--- config.mk ---
export PLATFORM = asap7
export DESIGN_NAME = ex_mem_stage_buffer
export DESIGN_NICKNAME = d
export VERILOG_FILES = /design/src/rtl/ex_mem_stage_buffer.sv
export SDC_FILE = /design/constraint.sdc
export NUM_CORES = 1
export LEC_CHECK = 0
export BUFFER_PORTS_ARGS = -buffer_cell BUFx2_ASAP7_75t_R
export CAP_MARGIN = 0
export CORE_MARGIN = 0.75
export CORE_UTILIZATION = 50
export CORNER = TC
export CTS_CLUSTER_DIAMETER = 15
export DETAILED_ROUTE_END_ITERATION = 16
export PLACE_DENSITY = 0.9
export SYNTH_ARGS = -nofsm -noshare
export SYNTH_HDL_FRONTEND = slang
export SYNTH_SLANG_ARGS = --single-unit
--- constraint.sdc ---
# times in ps, capacitances in fF
create_clock -name clk -period 240 [get_ports clk]
set_input_delay 24 -clock clk [delete_from_list [all_inputs] [get_ports clk]]
set_output_delay 24 -clock clk [all_outputs]
set_load 1 [all_outputs]
--- src/rtl/ex_mem_stage_buffer.sv ---
// EX->MEM stage buffer: captures valid EX results in a small in-order FIFO and
// hands them to MEM with valid/ready, plus flush, sticky overflow and retire count.
module ex_mem_stage_buffer #(
  parameter int DATA_W = 32,
  parameter int DEPTH  = 2,
  parameter int CNT_W  = 16,
  parameter int CTRL_W = 8
) (
  input  logic                           clk,
  input  logic                           rst,
  input  logic                           flush,
  input  logic                           ex_valid,
  input  logic [DATA_W-1:0]              ex_alu_data,
  input  logic [DATA_W-1:0]              ex_memory_data,
  input  logic                           ex_overflow_flag,
  input  logic                           ex_zero_flag,
  input  logic [CTRL_W-1:0]              ex_control,
  input  logic                           ex_compflg,
  output logic                           ex_ready,
  output logic                           mem_valid,
  output logic [DATA_W-1:0]              mem_alu_data,
  output logic [DATA_W-1:0]              mem_memory_data,
  output logic                           mem_overflow_flag,
  output logic                           mem_zero_flag,
  output logic                           mem_compflg,
  output logic [CTRL_W-1:0]              mem_control,
  input  logic                           mem_ready,
  input  logic                           ovf_clear,
  output logic                           ovf_sticky,
  output logic [$clog2(DEPTH+1)-1:0]     occupancy,
  output logic [CNT_W-1:0]               retire_count
);

  localparam int PTR_W = (DEPTH > 1) ? $clog2(DEPTH) : 1;
  localparam int OCC_W = $clog2(DEPTH + 1);
  localparam int ENT_W = 2 * DATA_W + CTRL_W + 3;

  logic [ENT_W-1:0] fifo_q [DEPTH];
  logic [ENT_W-1:0] ex_entry, head_entry;

  logic [PTR_W-1:0] wr_ptr_q, wr_ptr_d;
  logic [PTR_W-1:0] rd_ptr_q, rd_ptr_d;
  logic [OCC_W-1:0] occ_q, occ_d;
  logic             ovf_q, ovf_d;
  logic [CNT_W-1:0] cnt_q, cnt_d;
  logic             push_en, pop_en;

  // Status comes from registered occupancy only, so ex_ready never sees mem_ready.
  assign ex_ready  = (occ_q < OCC_W'(DEPTH));
  assign mem_valid = (occ_q != '0);

  assign push_en = ex_valid & ex_ready & ~flush;
  assign pop_en  = mem_valid & mem_ready & ~flush;

  assign ex_entry   = {ex_alu_data, ex_memory_data, ex_control,
                       ex_overflow_flag, ex_zero_flag, ex_compflg};
  assign head_entry = fifo_q[rd_ptr_q];

  assign {mem_alu_data, mem_memory_data, mem_control,
          mem_overflow_flag, mem_zero_flag, mem_compflg} = mem_valid ? head_entry : '0;

  // Entry storage is deliberately left unreset; outputs are gated by mem_valid.
  for (genvar gi = 0; gi < DEPTH; gi++) begin : g_entry
    always_ff @(posedge clk) begin
      if (push_en && (wr_ptr_q == PTR_W'(gi))) begin
        fifo_q[gi] <= ex_entry;
      end
    end
  end

  always_comb begin
    wr_ptr_d = wr_ptr_q;
    rd_ptr_d = rd_ptr_q;
    occ_d    = occ_q;
    if (flush) begin
      wr_ptr_d = '0;
      rd_ptr_d = '0;
      occ_d    = '0;
    end else begin
      if (push_en) wr_ptr_d = wr_ptr_q + PTR_W'(1);
      if (pop_en)  rd_ptr_d = rd_ptr_q + PTR_W'(1);
      case ({push_en, pop_en})
        2'b10:   occ_d = occ_q + OCC_W'(1);
        2'b01:   occ_d = occ_q - OCC_W'(1);
        default: occ_d = occ_q;
      endcase
    end
  end

  // A delivered overflow beats a coincident clear.
  always_comb begin
    ovf_d = ovf_q;
    if (pop_en && head_entry[2]) begin
      ovf_d = 1'b1;
    end else if (ovf_clear) begin
      ovf_d = 1'b0;
    end
    cnt_d = cnt_q + CNT_W'(pop_en);
  end

  always_ff @(posedge clk) begin
    if (rst) begin
      wr_ptr_q <= '0;
      rd_ptr_q <= '0;
      occ_q    <= '0;
      ovf_q    <= 1'b0;
      cnt_q    <= '0;
    end else begin
      wr_ptr_q <= wr_ptr_d;
      rd_ptr_q <= rd_ptr_d;
      occ_q    <= occ_d;
      ovf_q    <= ovf_d;
      cnt_q    <= cnt_d;
    end
  end

  assign occupancy    = occ_q;
  assign ovf_sticky   = ovf_q;
  assign retire_count = cnt_q;

endmodule

== Word-level counts from Yosys, hierarchy flattened ==
Memory sizes are Yosys's and may differ from the RTL's. A register that Yosys moved wholly into a read port is not among the register bits.
Cells that the tools add are included.
Word-level totals
  register bits after elaboration: 21
  bits in writable memories: 150
  bits of input ports: 81
  word-level logic and storage cells: 41
  memories kept: 1
Memory list
  fifo_q: words 2, bits a word 75, rd ports 1, clocked after memory_dff 1, write ports 1, line 38  | logic [ENT_W-1:0] fifo_q [DEPTH];
Operators by class
  add/subtract/negate cells: 5
  order comparisons: 1
  equality and inequality tests: 2
  multiplexer cells: 13
  bitwise gates (word level): 6
  reductions and logical operators: 8
Operators by type and width (count)
  two-way mux 75 bit: 2
  OR reduction 75 bit: 1
  adder 16 x 1 -> 16 bit: 1
  two-way mux 1 bit: 10
  nonzero test 2 bit: 3
  AND 1 bit: 4
  one-hot mux 2 bit (2 select lines): 1
  logical AND 1 bit: 3
  adder 1 bit, second input constant: 2
  adder 2 x 1 -> 2 bit, second input constant: 1
  equality test 2 x 1 -> 1 bit, second input constant: 1
  equality test 2 bit, second input constant: 1
  < comparator 2 bit, second input constant: 1
  inverter 1 bit: 2
  OR reduction 2 bit: 1
  subtractor 2 x 1 -> 2 bit, second input constant: 1

== Logic depth before layout (Yosys ltp) ==
Gate-level depths: netlist of the first run.
  depth in word-level cells: 8
  gate-level depth with buffers: 7
  mapped depth without buffers: 5

== Least setup slack after synthesis of the first run ==
Ideal clock, no wire load.
  path kind: register -> register
  start: reg cnt_q[7] (netlist: retire_count[7])
  end: reg cnt_q[15] (netlist: retire_count[15])
  setup time: 20.9 ps
  arrival: 243.9 ps
  path slack: -24.8 ps
  cell stages (with the launch flop): 5
  buffers on the path: 0
  clock period less this slack: 264.8 ps
  cell sequence: DFFHQNx1 -> OR4x2 -> OR5x1 -> OR5x1 -> OAI21x1
On the way
  word-level cells in the longest chain between the ends: 1
Ends and longest elaborated chain
  start: declaration: line 45  | logic [CNT_W-1:0] cnt_q, cnt_d;
  start signal: assignment: line 113  | cnt_q <= cnt_d;
  adder 16 x 1 -> 16 bit: line 98  | cnt_d = cnt_q + CNT_W'(pop_en);
Every way passes these cells.
A chain may end at the register's enable or synchronous reset.

==> results of run 1 <==
[worst max-delay path: stages (launching register included)]
cell	delay (ps)
DFFHQNx3	81
BUFx12f	30
BUFx12f	28
NAND2x1	16
OA211x2	31
BUFx3	19
[placed cells by master (no fill, tap or decap), types with 4 or more instances in the layout]
cell type,netlist,layout
OR4x1,8,7
BUFx3,8,87
BUFx10,0,18
OR5x1,4,4
DFFHQNx1,172,171
OA21x2,81,81
BUFx12f,0,38
BUFx6f,0,19
AND3x1,11,10
NOR3x1,4,4
OR3x1,8,7
AND2x2,9,8
BUFx4,0,4
AO21x1,81,81
NOR2x1,80,80
NAND2x1,151,49
BUFx2,54,361
OA211x2,75,75
OR2x2,5,5
BUFx4f,1,8
INVx1,99,98
NAND2x2,0,102
AO31x2,4,4
[metrics by stage]
stage,cells,total power [mW]
2_1_floorplan,871,1.64
4_1_cts,1449,2.57
5_1_grt,1470,2.78
6_report,1470,2.72
3_3_place_gp,1148,1.72
3_5_place_dp,1148,1.73
[timing repair]
action	CTS	global route
resized for setup	111	155
cloned	15	10
setup endpoints to repair	88	173
hold buffers	242	5
setup buffers	13	7
endpoints found under the hold margin	159	3
pin swaps	8	12
[state kept, by name, indices dropped and copies added, names as in the netlist, named ones only]
name	count
fifo_q	150
occupancy	2
ovf_sticky	1
rd_ptr_q	1
retire_count	16
wr_ptr_q	1
[per-layer routing]
layer  vias up  GRT usage  part of all wire
M7           -          0                 0
M6           0          0                 0
M5           0     0.0294             0.037
M4         150     0.0360              0.11
M3         832      0.305              0.53
M2        5314      0.291              0.31
M1        3805          -                 -
[synth_stat cells]
master / count
OR3x1: 8
INVx1: 99
AND2x2: 9
NAND2x1: 151
OR2x2: 5
XOR2x2: 1
BUFx2: 54
OA31x2: 1
OA21x2: 81
OA211x2: 75
AND3x1: 11
BUFx3: 8
OR4x2: 1
XNOR2x2: 3
AO21x1: 81
NOR2x1: 80
AND5x1: 3
DFFHQNx1: 172
OR5x1: 4
AND4x1: 2
OAI21x1: 3
BUFx4f: 1
AOI21x1: 1
NOR3x1: 4
AO31x2: 4
INVx2: 1
OR4x1: 8
[power groups by stage]
| stage | Sequential, mW | Combinational (mW) | Clock [mW] |
|---|---|---|---|
| after detailed placement | 1.26 | 0.470 | 0 |
| after global routing | 1.29 | 0.692 | 0.797 |
| after CTS | 1.23 | 0.568 | 0.766 |
| after floorplan | 1.25 | 0.392 | 0 |
| final | 1.28 | 0.666 | 0.773 |
| after global placement | 1.26 | 0.462 | 0 |
[logic make-up (layout without fill, tap and decap cells)]
| family | count (synthesis) | after routing | synth area share |
|---|---|---|---|
| buffers and inverters | 163 | 652 | 0.0821 |
| flip-flops | 172 | 172 | 0.450 |
| AND/OR/NAND/NOR | 286 | 286 | 0.231 |
| AO/OA/AOI/OAI | 246 | 246 | 0.231 |
| XOR/XNOR | 4 | 4 | 0.00576 |
[final cells by class]
cell class | count | area, um^2 | share of cell area
clock inverter | 12 | 2.43 | 0.0142
sequential | 172 | 50.2 | 0.292
tap | 110 | 3.21 | 0.0186
inverter | 100 | 4.49 | 0.0261
timing repair buffer | 520 | 49.4 | 0.287
multi-input combinational | 536 | 58.2 | 0.338
clock buffer | 20 | 4.13 | 0.0240
[worst paths after layout]
kind | start | slack [ps] | to
worst max register to register | occupancy[1]$_SDFFE_PP0P_ | -29 | rd_ptr_q$_SDFFE_PP0P_
worst min register to register | fifo_q[1][32]$_DFFE_PP_ | 67 | fifo_q[1][32]$_DFFE_PP_
worst min-delay path | ex_valid | 5 | occupancy[1]$_SDFFE_PP0P_
worst max-delay path | flop | -81 | mem_memory_data[25]
==> impl_metrics.py, run 1 <==
metrics = {
    "route": {
        "drc": 0,
        "num_vias": 10100,
        "wirelength_um": 3430,
        "avgRoutedWirePerCell_um": 2.33,
        "ant_nets": 0,
        "first_pass_iters": 4,
        "wl_m2_um": 1080,
        "drtIter0Drc": 181,
        "dr_wl_m3_um": 1840,
        "viasPerCell": 6.87,
        "m4WireLength_um": 391,
    },
    "clock_tree": {
        "cts_tree": "done",
        "clock-root-buffer": "BUFx4",
        "htreeDepth": 4,
        "path_clk_slew_ps": 18,
        "clk_latency_ps": 85,
        "cts.sinks": 172,
        "clock_path_buffers": 2,
        "cts_buffers": 17,
    },
    "floorplan": {
        "core_um2": 221,
        "rows": 55,
        "die_w_um": 16.4,
        "start_util": 0.503,
        "fp.dieH_um": 16.4,
        "dieArea_um2": 270,
        "io_pins": 177,
    },
    "global_routing": {
        "grt_pass1_wl_um": 4680,
        "grt_max_degree": 39,
        "groute.usage.overall": 0.137,
        "grt_pass1_vias": 9341,
        "overflow": 0,
    },
    "logic_synthesis": {
        "syn_area_um2": 111,
        "syn_avg_cell_area_um2": 0.128,
        "synthTopCellsByArea": "DFFHQNx1, NAND2x1, OA211x2",
        "yosysTopAreaCell": "DFFHQNx1",
        "syn_inst": 871,
        "synth_warnings": 1,
        "synth_nets": 952,
        "synth-seq-cells": 172,
        "synth_cell_types": 27,
        "synth.yosys.seq_area_share": 0.450,
        "synth_top_cell_area_share": 0.450,
    },
    "cells_and_area": {
        "design_area_um2": 172,
        "areaGrowthSynthToFinish_pct": 54.5,
        "nNetsFinal": 1428,
        "fillers": 759,
        "n_antenna_cell": 0,
        "layout-drive-gt1-share": 0.618,
        "post-route-util": 0.777,
    },
    "pwr": {
        "power_density_nw_per_um2": 15800,
        "peakVddDrop_uv": 6080,
        "pwr-share-comb": 0.245,
        "p_clk_frac": 0.284,
        "swShare": 0.294,
        "p_seq_frac": 0.471,
        "power.net_switching_mw": 0.801,
        "internal_power_mw": 1.92,
        "cellLeakagePower_nw": 186,
    },
    "hold_path": {
        "holdCritPathClass": "in2reg",
        "hold_depth": 4,
    },
    "timing": {
        "rsz0062_at_grt": "true",
        "setup_ws_ps": -81.0,
        "hold_ws_ps": 5.35,
        "setup_violations": 159,
        "slew_headroom": 0.798,
        "setup_tns_ps": -6158,
        "finalCritPeriodShare": 1.34,
        "fin_crit_ps": 321,
        "slew_violations": 0,
        "fmax_ghz": 3.12,
        "tightestPinTransition_ps": 64.8,
        "skew_ps": 5.30,
        "hold_viol": 0,
    },
    "critical_path": {
        "arrival_ps": 297,
        "required_ps": 216,
        "critPathCaptureType": "output port",
        "crit_type": "reg2out",
        "r2r_cells": 9,
        "startpoint_type": "flop",
        "path_max_fanout": 17,
    },
    "place": {
        "place_ws_ps": -2.22,
        "gp_congestion": 0.562,
        "numPortBuffers": 176,
        "dpl.hpwl_um": 1520,
        "post_dp_cell_area_um2": 130,
    },
    "status": {
        "status": "finished, violations left",
        "failed_checks": "setup timing",
    },
    "flow_run": {
        "maxCapViolCount": 0,
    },
}
Power figures use the tool's default switching activity.
==> run 2: changes to the inputs <==
--- a/config.mk
+++ b/config.mk
@@ -13,6 +13,7 @@
 export CTS_CLUSTER_DIAMETER = 15
 export DETAILED_ROUTE_END_ITERATION = 16
 export PLACE_DENSITY = 0.9
+export RECOVER_POWER = 50
 export SYNTH_ARGS = -nofsm -noshare
 export SYNTH_HDL_FRONTEND = slang
 export SYNTH_SLANG_ARGS = --single-unit
==> run 2 against run 1 <==
The run still ends with setup timing unresolved. Total power decreased by 0.11%. Register-to-register slack about the same. Sequential power about the same. Cell area decreased by 0.24%. Final cell count unchanged. Non-clock buffer count unchanged. Flip-flop and latch count unchanged. Via count increased by 0.13%. Sequential share of layout area increased by 0.069 points. Die area unchanged. Clock skew about the same. Critical path depth unchanged. Critical path type unchanged. Largest cell class unchanged.
==> impl_metrics.py, run 2 (synthesis results as in run 1) <==
metrics = {
    "critical_path": {
        "required_ps": 216,
        "critPathCaptureType": "output port",
        "arrival_ps": 298,
        "crit_type": "reg2out",
        "startpoint_type": "flop",
        "slowest_delay_ps": 81,
        "crit_buf_inv": 3,
        "cp_common_cell": "BUFx12f",
        "slowest_stage": "DFFHQNx3",
        "crit_family": "flip-flops",
        "path_max_fanout": 17,
        "crit_chain": "BUFx12f, BUFx12f, NAND2x1, OA211x2, BUFx3",
    },
    "cells_and_area": {
        "largest_register": "fifo_q",
        "layout-drive-gt1-share": 0.618,
        "largest_register_ffs": 150,
        "post-route-util": 0.776,
        "layout_commonest_cell": "BUFx2",
        "areaGrowthSynthToFinish_pct": 54.2,
        "fillers": 765,
        "design_area_um2": 172,
        "nNetsFinal": 1428,
        "final_cell_mix": "BUFx2, DFFHQNx1, NAND2x2",
        "instances_no_fill": 1470,
        "multi_input_area_um2": 58.2,
        "n_antenna_cell": 0,
        "seq_area_um2": 50.2,
    },
    "timing": {
        "slew_headroom": 0.799,
        "fmax_ghz": 3.10,
        "finalCritPeriodShare": 1.34,
        "hold_viol": 0,
        "skew_ps": 5.32,
        "tightestPinTransition_ps": 64.5,
        "setup_violations": 180,
        "hold_ws_ps": 5.63,
        "setup_tns_ps": -6475,
        "rsz0062_at_grt": "true",
        "setup_ws_ps": -82.2,
        "fin_crit_ps": 322,
        "slew_violations": 0,
    },
    "pwr": {
        "power_mw": 2.72,
        "power.net_switching_mw": 0.799,
        "peakVddDrop_uv": 6070,
        "p_clk_frac": 0.284,
        "pwr-share-comb": 0.244,
        "p_seq_frac": 0.472,
        "power_density_nw_per_um2": 15800,
        "internal_power_mw": 1.92,
        "swShare": 0.294,
        "cellLeakagePower_nw": 185,
    },
    "clock_tree": {
        "cts_tree": "done",
        "htreeDepth": 4,
        "clk_latency_ps": 85,
        "clock-root-buffer": "BUFx4",
        "cts.sinks": 172,
        "cts_buffers": 17,
        "clock_path_buffers": 2,
        "path_clk_slew_ps": 18,
    },
    "floorplan": {
        "io_pins": 177,
        "rows": 55,
        "fp.dieH_um": 16.4,
        "die_w_um": 16.4,
        "start_util": 0.503,
        "dieArea_um2": 270,
        "core_um2": 221,
    },
    "global_routing": {
        "grt_max_degree": 39,
        "grt_pass1_wl_um": 4680,
        "grt_pass1_vias": 9341,
        "groute.usage.overall": 0.137,
        "overflow": 0,
    },
    "route": {
        "ant_nets": 0,
        "num_vias": 10100,
        "avgRoutedWirePerCell_um": 2.34,
        "viasPerCell": 6.88,
        "first_pass_iters": 4,
        "drc": 0,
        "wirelength_um": 3440,
        "drtIter0Drc": 151,
    },
    "flow_run": {
        "maxCapViolCount": 0,
    },
    "place": {
        "post_dp_cell_area_um2": 130,
        "place_ws_ps": -2.22,
        "gp_congestion": 0.562,
        "dpl.hpwl_um": 1520,
        "numPortBuffers": 176,
        "placed_cells": 1148,
    },
    "hold_path": {
        "holdCritPathClass": "in2reg",
    },
    "status": {
        "failed_checks": "setup timing",
        "status": "finished, violations left",
    },
}
[run 2: cell types whose count changed in the layout (fill, tap and decap cells not counted)]
cell,before,now
BUFx3,87,86
OR4x2,2,1
BUFx12f,38,36
OR4x1,7,8
BUFx2,361,364
[run 2: layout make-up]
class | instances | area share
multi-input combinational | 536 | 0.339
sequential | 172 | 0.292
timing repair buffer | 520 | 0.285
inverter | 100 | 0.0262
clock buffer | 20 | 0.0240
tap | 110 | 0.0187
clock inverter | 12 | 0.0142
[run 2: worst paths after layout]
kind | to | startpoint | cells past startpoint | slack, ps
max reg2reg | rd_ptr_q$_SDFFE_PP0P_ | occupancy[1]$_SDFFE_PP0P_ | 9 | -29
min | occupancy[1]$_SDFFE_PP0P_ | ex_valid | 4 | 6
min reg2reg | fifo_q[1][32]$_DFFE_PP_ | fifo_q[1][32]$_DFFE_PP_ | 2 | 67
max | mem_memory_data[25] | flop | 5 | -82
[run 2: tightest hold or removal path, stage by stage]
cell and delay (ps):
BUFx2 15, BUFx2 23, AO21x1 22, AND2x2 18
[run 2: repair_timing]
action / 4_1_cts / 5_1_grt
resized for setup: 111 / 155
hold buffers: 242 / 5
gates cloned: 15 / 10
setup endpoints to repair: 88 / 173
hold endpoints to repair: 159 / 3
setup buffers: 13 / 7
pin swaps: 8 / 12
[run 2: metal layers]
| metal | up-vias | part of all wire | global-route usage | wire length [um] |
|---|---|---|---|---|
| M6 | 0 | 0 | 0 | 0 |
| M4 | 155 | 0.12 | 0.0360 | 397 |
| M7 | - | 0 | 0 | 0 |
| M1 | 3805 | - | - | - |
| M3 | 817 | 0.53 | 0.305 | 1830 |
| M5 | 0 | 0.038 | 0.0294 | 131 |
| M2 | 5337 | 0.31 | 0.291 | 1080 |
[run 2: power by group through the flow]
stage                     Sequential, mW  Clock, mW  Combinational (mW)
after floorplan                     1.25          0               0.392
after global placement              1.26          0               0.462
after detailed placement            1.26          0               0.470
after CTS                           1.23      0.766               0.568
after global routing                1.29      0.797               0.690
final                               1.28      0.772               0.664
==> run 3: changes to the inputs <==
--- a/config.mk
+++ b/config.mk
@@ -5,14 +5,16 @@
 export SDC_FILE = /design/constraint.sdc
 export NUM_CORES = 1
 export LEC_CHECK = 0
+export ABC_AREA = 1
 export BUFFER_PORTS_ARGS = -buffer_cell BUFx2_ASAP7_75t_R
 export CAP_MARGIN = 0
+export CORE_ASPECT_RATIO = 2
 export CORE_MARGIN = 0.75
 export CORE_UTILIZATION = 50
 export CORNER = TC
 export CTS_CLUSTER_DIAMETER = 15
 export DETAILED_ROUTE_END_ITERATION = 16
-export PLACE_DENSITY = 0.9
+export PLACE_DENSITY = 0.89
 export RECOVER_POWER = 50
 export SYNTH_ARGS = -nofsm -noshare
 export SYNTH_HDL_FRONTEND = slang
==> run 3 against run 2 <==
The run still ends with setup timing unresolved. Clock skew grew 0.76 ps. Global-route usage is 0.76 points lower. First-iteration DRC count is 14% lower. Cell area is 2.9% lower. Flip-flop and latch count unchanged. Die area rose by 3.5%. Count of clock-buffer cells in the layout increased by 2. Final cell count is 3.5% higher. Synthesized cell count grew 2.8%. Worst setup slack worse by 6.8 ps. Critical path type unchanged. Critical endpoint is now mem_memory_data[22]. Largest cell class unchanged. Largest power group unchanged.
==> impl_metrics.py, run 3 <==
metrics = {
    "status": {
        "status": "finished, violations left",
        "failed_checks": "setup timing",
    },
    "logic_synthesis": {
        "synth_top_flop_cell": "DFFHQNx1",
        "synthTopCellsByArea": "DFFHQNx1, NAND2x1, OA211x2",
        "synth_nets": 976,
        "synth_warnings": 1,
        "synth_cell_types": 23,
        "synth.yosys.seq_area_share": 0.439,
        "synthAdderAreaFrac": 0,
        "syn_avg_cell_area_um2": 0.128,
        "synth_compound_area_frac": 0.229,
        "synth_top_cell_area_share": 0.439,
        "async_reset_ff_frac": 0,
        "synth.top_cells.by_count": "DFFHQNx1, NAND2x1, INVx1",
        "yosysTopAreaCell": "DFFHQNx1",
        "syn_inst": 895,
        "synth-seq-cells": 172,
        "yosysMostFrequentCell": "DFFHQNx1",
        "synth-simple-area-share": 0.231,
        "syn_area_um2": 114,
        "synth_xor_area_frac": 0.00561,
        "synth_comb_area_leader": "simple AND/OR/NAND/NOR gates",
    },
    "hold_path": {
        "hold_depth": 4,
        "holdCritPathClass": "in2reg",
        "hold_end": "wr_ptr_q$_SDFFE_PP0P_",
        "holdCritStartpoint": "flush",
    },
    "clock_tree": {
        "cts_tree": "done",
        "path_clk_slew_ps": 18,
        "clk_latency_ps": 87,
        "cts.sinks": 172,
        "clock_path_buffers": 2,
        "clock-root-buffer": "BUFx4",
        "cts_buffers": 17,
        "htreeDepth": 4,
    },
    "critical_path": {
        "r2r_setup_slack_ps": -15,
        "arrival_ps": 305,
        "r2r-start": "occupancy[1]$_SDFFE_PP0P_",
        "r2r_cells": 8,
        "critPathCaptureType": "output port",
        "r2r-end": "fifo_q[0][29]$_DFFE_PP_",
        "startpoint_type": "flop",
        "required_ps": 216,
        "crit_type": "reg2out",
        "path_max_fanout": 36,
    },
    "floorplan": {
        "io_pins": 177,
        "start_util": 0.510,
        "dieArea_um2": 279,
        "rows": 78,
        "fp.dieH_um": 22.9,
        "core_um2": 224,
        "die_w_um": 12.2,
    },
    "pwr": {
        "power_mw": 2.66,
        "peakVddDrop_uv": 11200,
        "power_density_nw_per_um2": 16000,
        "cellLeakagePower_nw": 169,
    },
    "global_routing": {
        "grt_pass1_vias": 9798,
        "grt_max_degree": 73,
        "overflow": 0,
        "grt_pass1_wl_um": 4690,
        "groute.usage.overall": 0.129,
    },
    "cells_and_area": {
        "areaGrowthSynthToFinish_pct": 45.7,
        "nNetsFinal": 1433,
        "largest_register_ffs": 150,
        "largest_register": "fifo_q",
        "instances_no_fill": 1521,
        "final_cell_mix": "BUFx2, DFFHQNx1, NAND2x1",
        "layout_commonest_cell": "BUFx2",
        "n_antenna_cell": 0,
        "layout-drive-gt1-share": 0.560,
    },
    "place": {
        "dpl.hpwl_um": 1790,
        "numPortBuffers": 176,
        "gp_congestion": 0.585,
        "placed_cells": 1218,
        "place_ws_ps": -5.98,
    },
    "timing": {
        "rsz0062_at_grt": "true",
        "setup_violations": 181,
        "skew_ps": 6.07,
        "slew_headroom": 0.749,
        "tightestPinTransition_ps": 80.4,
        "fmax_ghz": 3.04,
        "hold_viol": 0,
        "slew_violations": 0,
        "fin_crit_ps": 329,
        "setup_ws_ps": -89.0,
        "finalCritPeriodShare": 1.37,
    },
    "route": {
        "num_vias": 10100,
        "wirelength_um": 3230,
        "ant_nets": 0,
        "first_pass_iters": 4,
        "drc": 0,
        "viasPerCell": 6.66,
        "drtIter0Drc": 130,
        "avgRoutedWirePerCell_um": 2.12,
    },
    "flow_run": {
        "maxCapViolCount": 0,
    },
}
-- run 3: cell count changes in the layout (fill, tap and decap cells not counted), moves of 8 or more --
cell	delta
OR4x1	-8
AND3x1	+70
NAND2x1	+66
BUFx2	+21
NOR2x1	-55
BUFx12f	-16
NAND2x2	-58
AOI21x1	+10
BUFx6f	+16
BUFx3	-29
-- run 3: cell type report --
cell class,instances,area (um^2)
clock buffer,22,4.72
multi-input combinational,547,55.8
inverter,108,4.83
sequential,172,50.2
tap,156,4.55
fill,880,57.4
timing repair buffer,506,45.0
clock inverter,10,1.52
-- run 3: per-stage QoR --
| stage | area [um^2] | setup TNS, ps | hold WS, ps | util |
|---|---|---|---|---|
| finish | 167 | -6355 | 4.92 | 0.744 |
| global route | 167 | -7812 | -0.438 | 0.744 |
| CTS | 158 | -5482 | 2.54 | 0.706 |
| detailed placement | 133 | -25.4 | 52.9 | 0.592 |
| global placement | 133 | -3.20 | 52.6 | 0.592 |
| floorplan | 114 | -115 | 33.2 | - |
-- run 3: metal layers --
metal  GRT usage  wire length [um]  up-vias
M1             -                 -     3852
M2         0.234               966     5322
M4        0.0334               300      158
M7             0                 0        -
M6             0                 0        0
M3         0.305              1800      805
M5        0.0485               155        0
-- run 3: report_power, final --
part / switching (mW) / total (mW) / internal [mW]
clock network: 0.359 / 0.800 / 0.441
registers: 0.100 / 1.21 / 1.11
logic: 0.271 / 0.649 / 0.378
-- run 3: cells by family after synthesis --
family | after synthesis
AND/OR/NAND/NOR | 287
AO/OA/AOI/OAI | 256
buffers and inverters | 176
flip-flops | 172
XOR/XNOR | 4
-- run 3: worst max-delay path by stage --
stage                         startpoint                    endpoint  cells after the start
2_1_floorplan  occupancy[1]$_SDFFE_PP0P_     fifo_q[0][20]$_DFFE_PP_                      8
3_3_place_gp   occupancy[1]$_SDFFE_PP0P_  retire_count[8]$_SDFF_PP0_                      8
3_5_place_dp   occupancy[1]$_SDFFE_PP0P_  retire_count[8]$_SDFF_PP0_                      8
4_1_cts                             flop             mem_alu_data[4]                      5
5_1_grt                             flop          mem_memory_data[0]                      5
6_report                            flop         mem_memory_data[22]                      4
-- run 3: worst max-delay path: stages, from the launching register on --
cell and delay, ps:
DFFHQNx3 83, BUFx24 38, NAND2x1 25, OA211x2 30
BUFx3 18
-- run 3: what timing repair did --
action	4_1_cts	5_1_grt
hold endpoints to repair	164	0
resized for setup	49	111
setup buffers	9	10
gates cloned	3	18
pin swaps	7	21
hold buffers	232	0
endpoints found under the setup margin	87	216
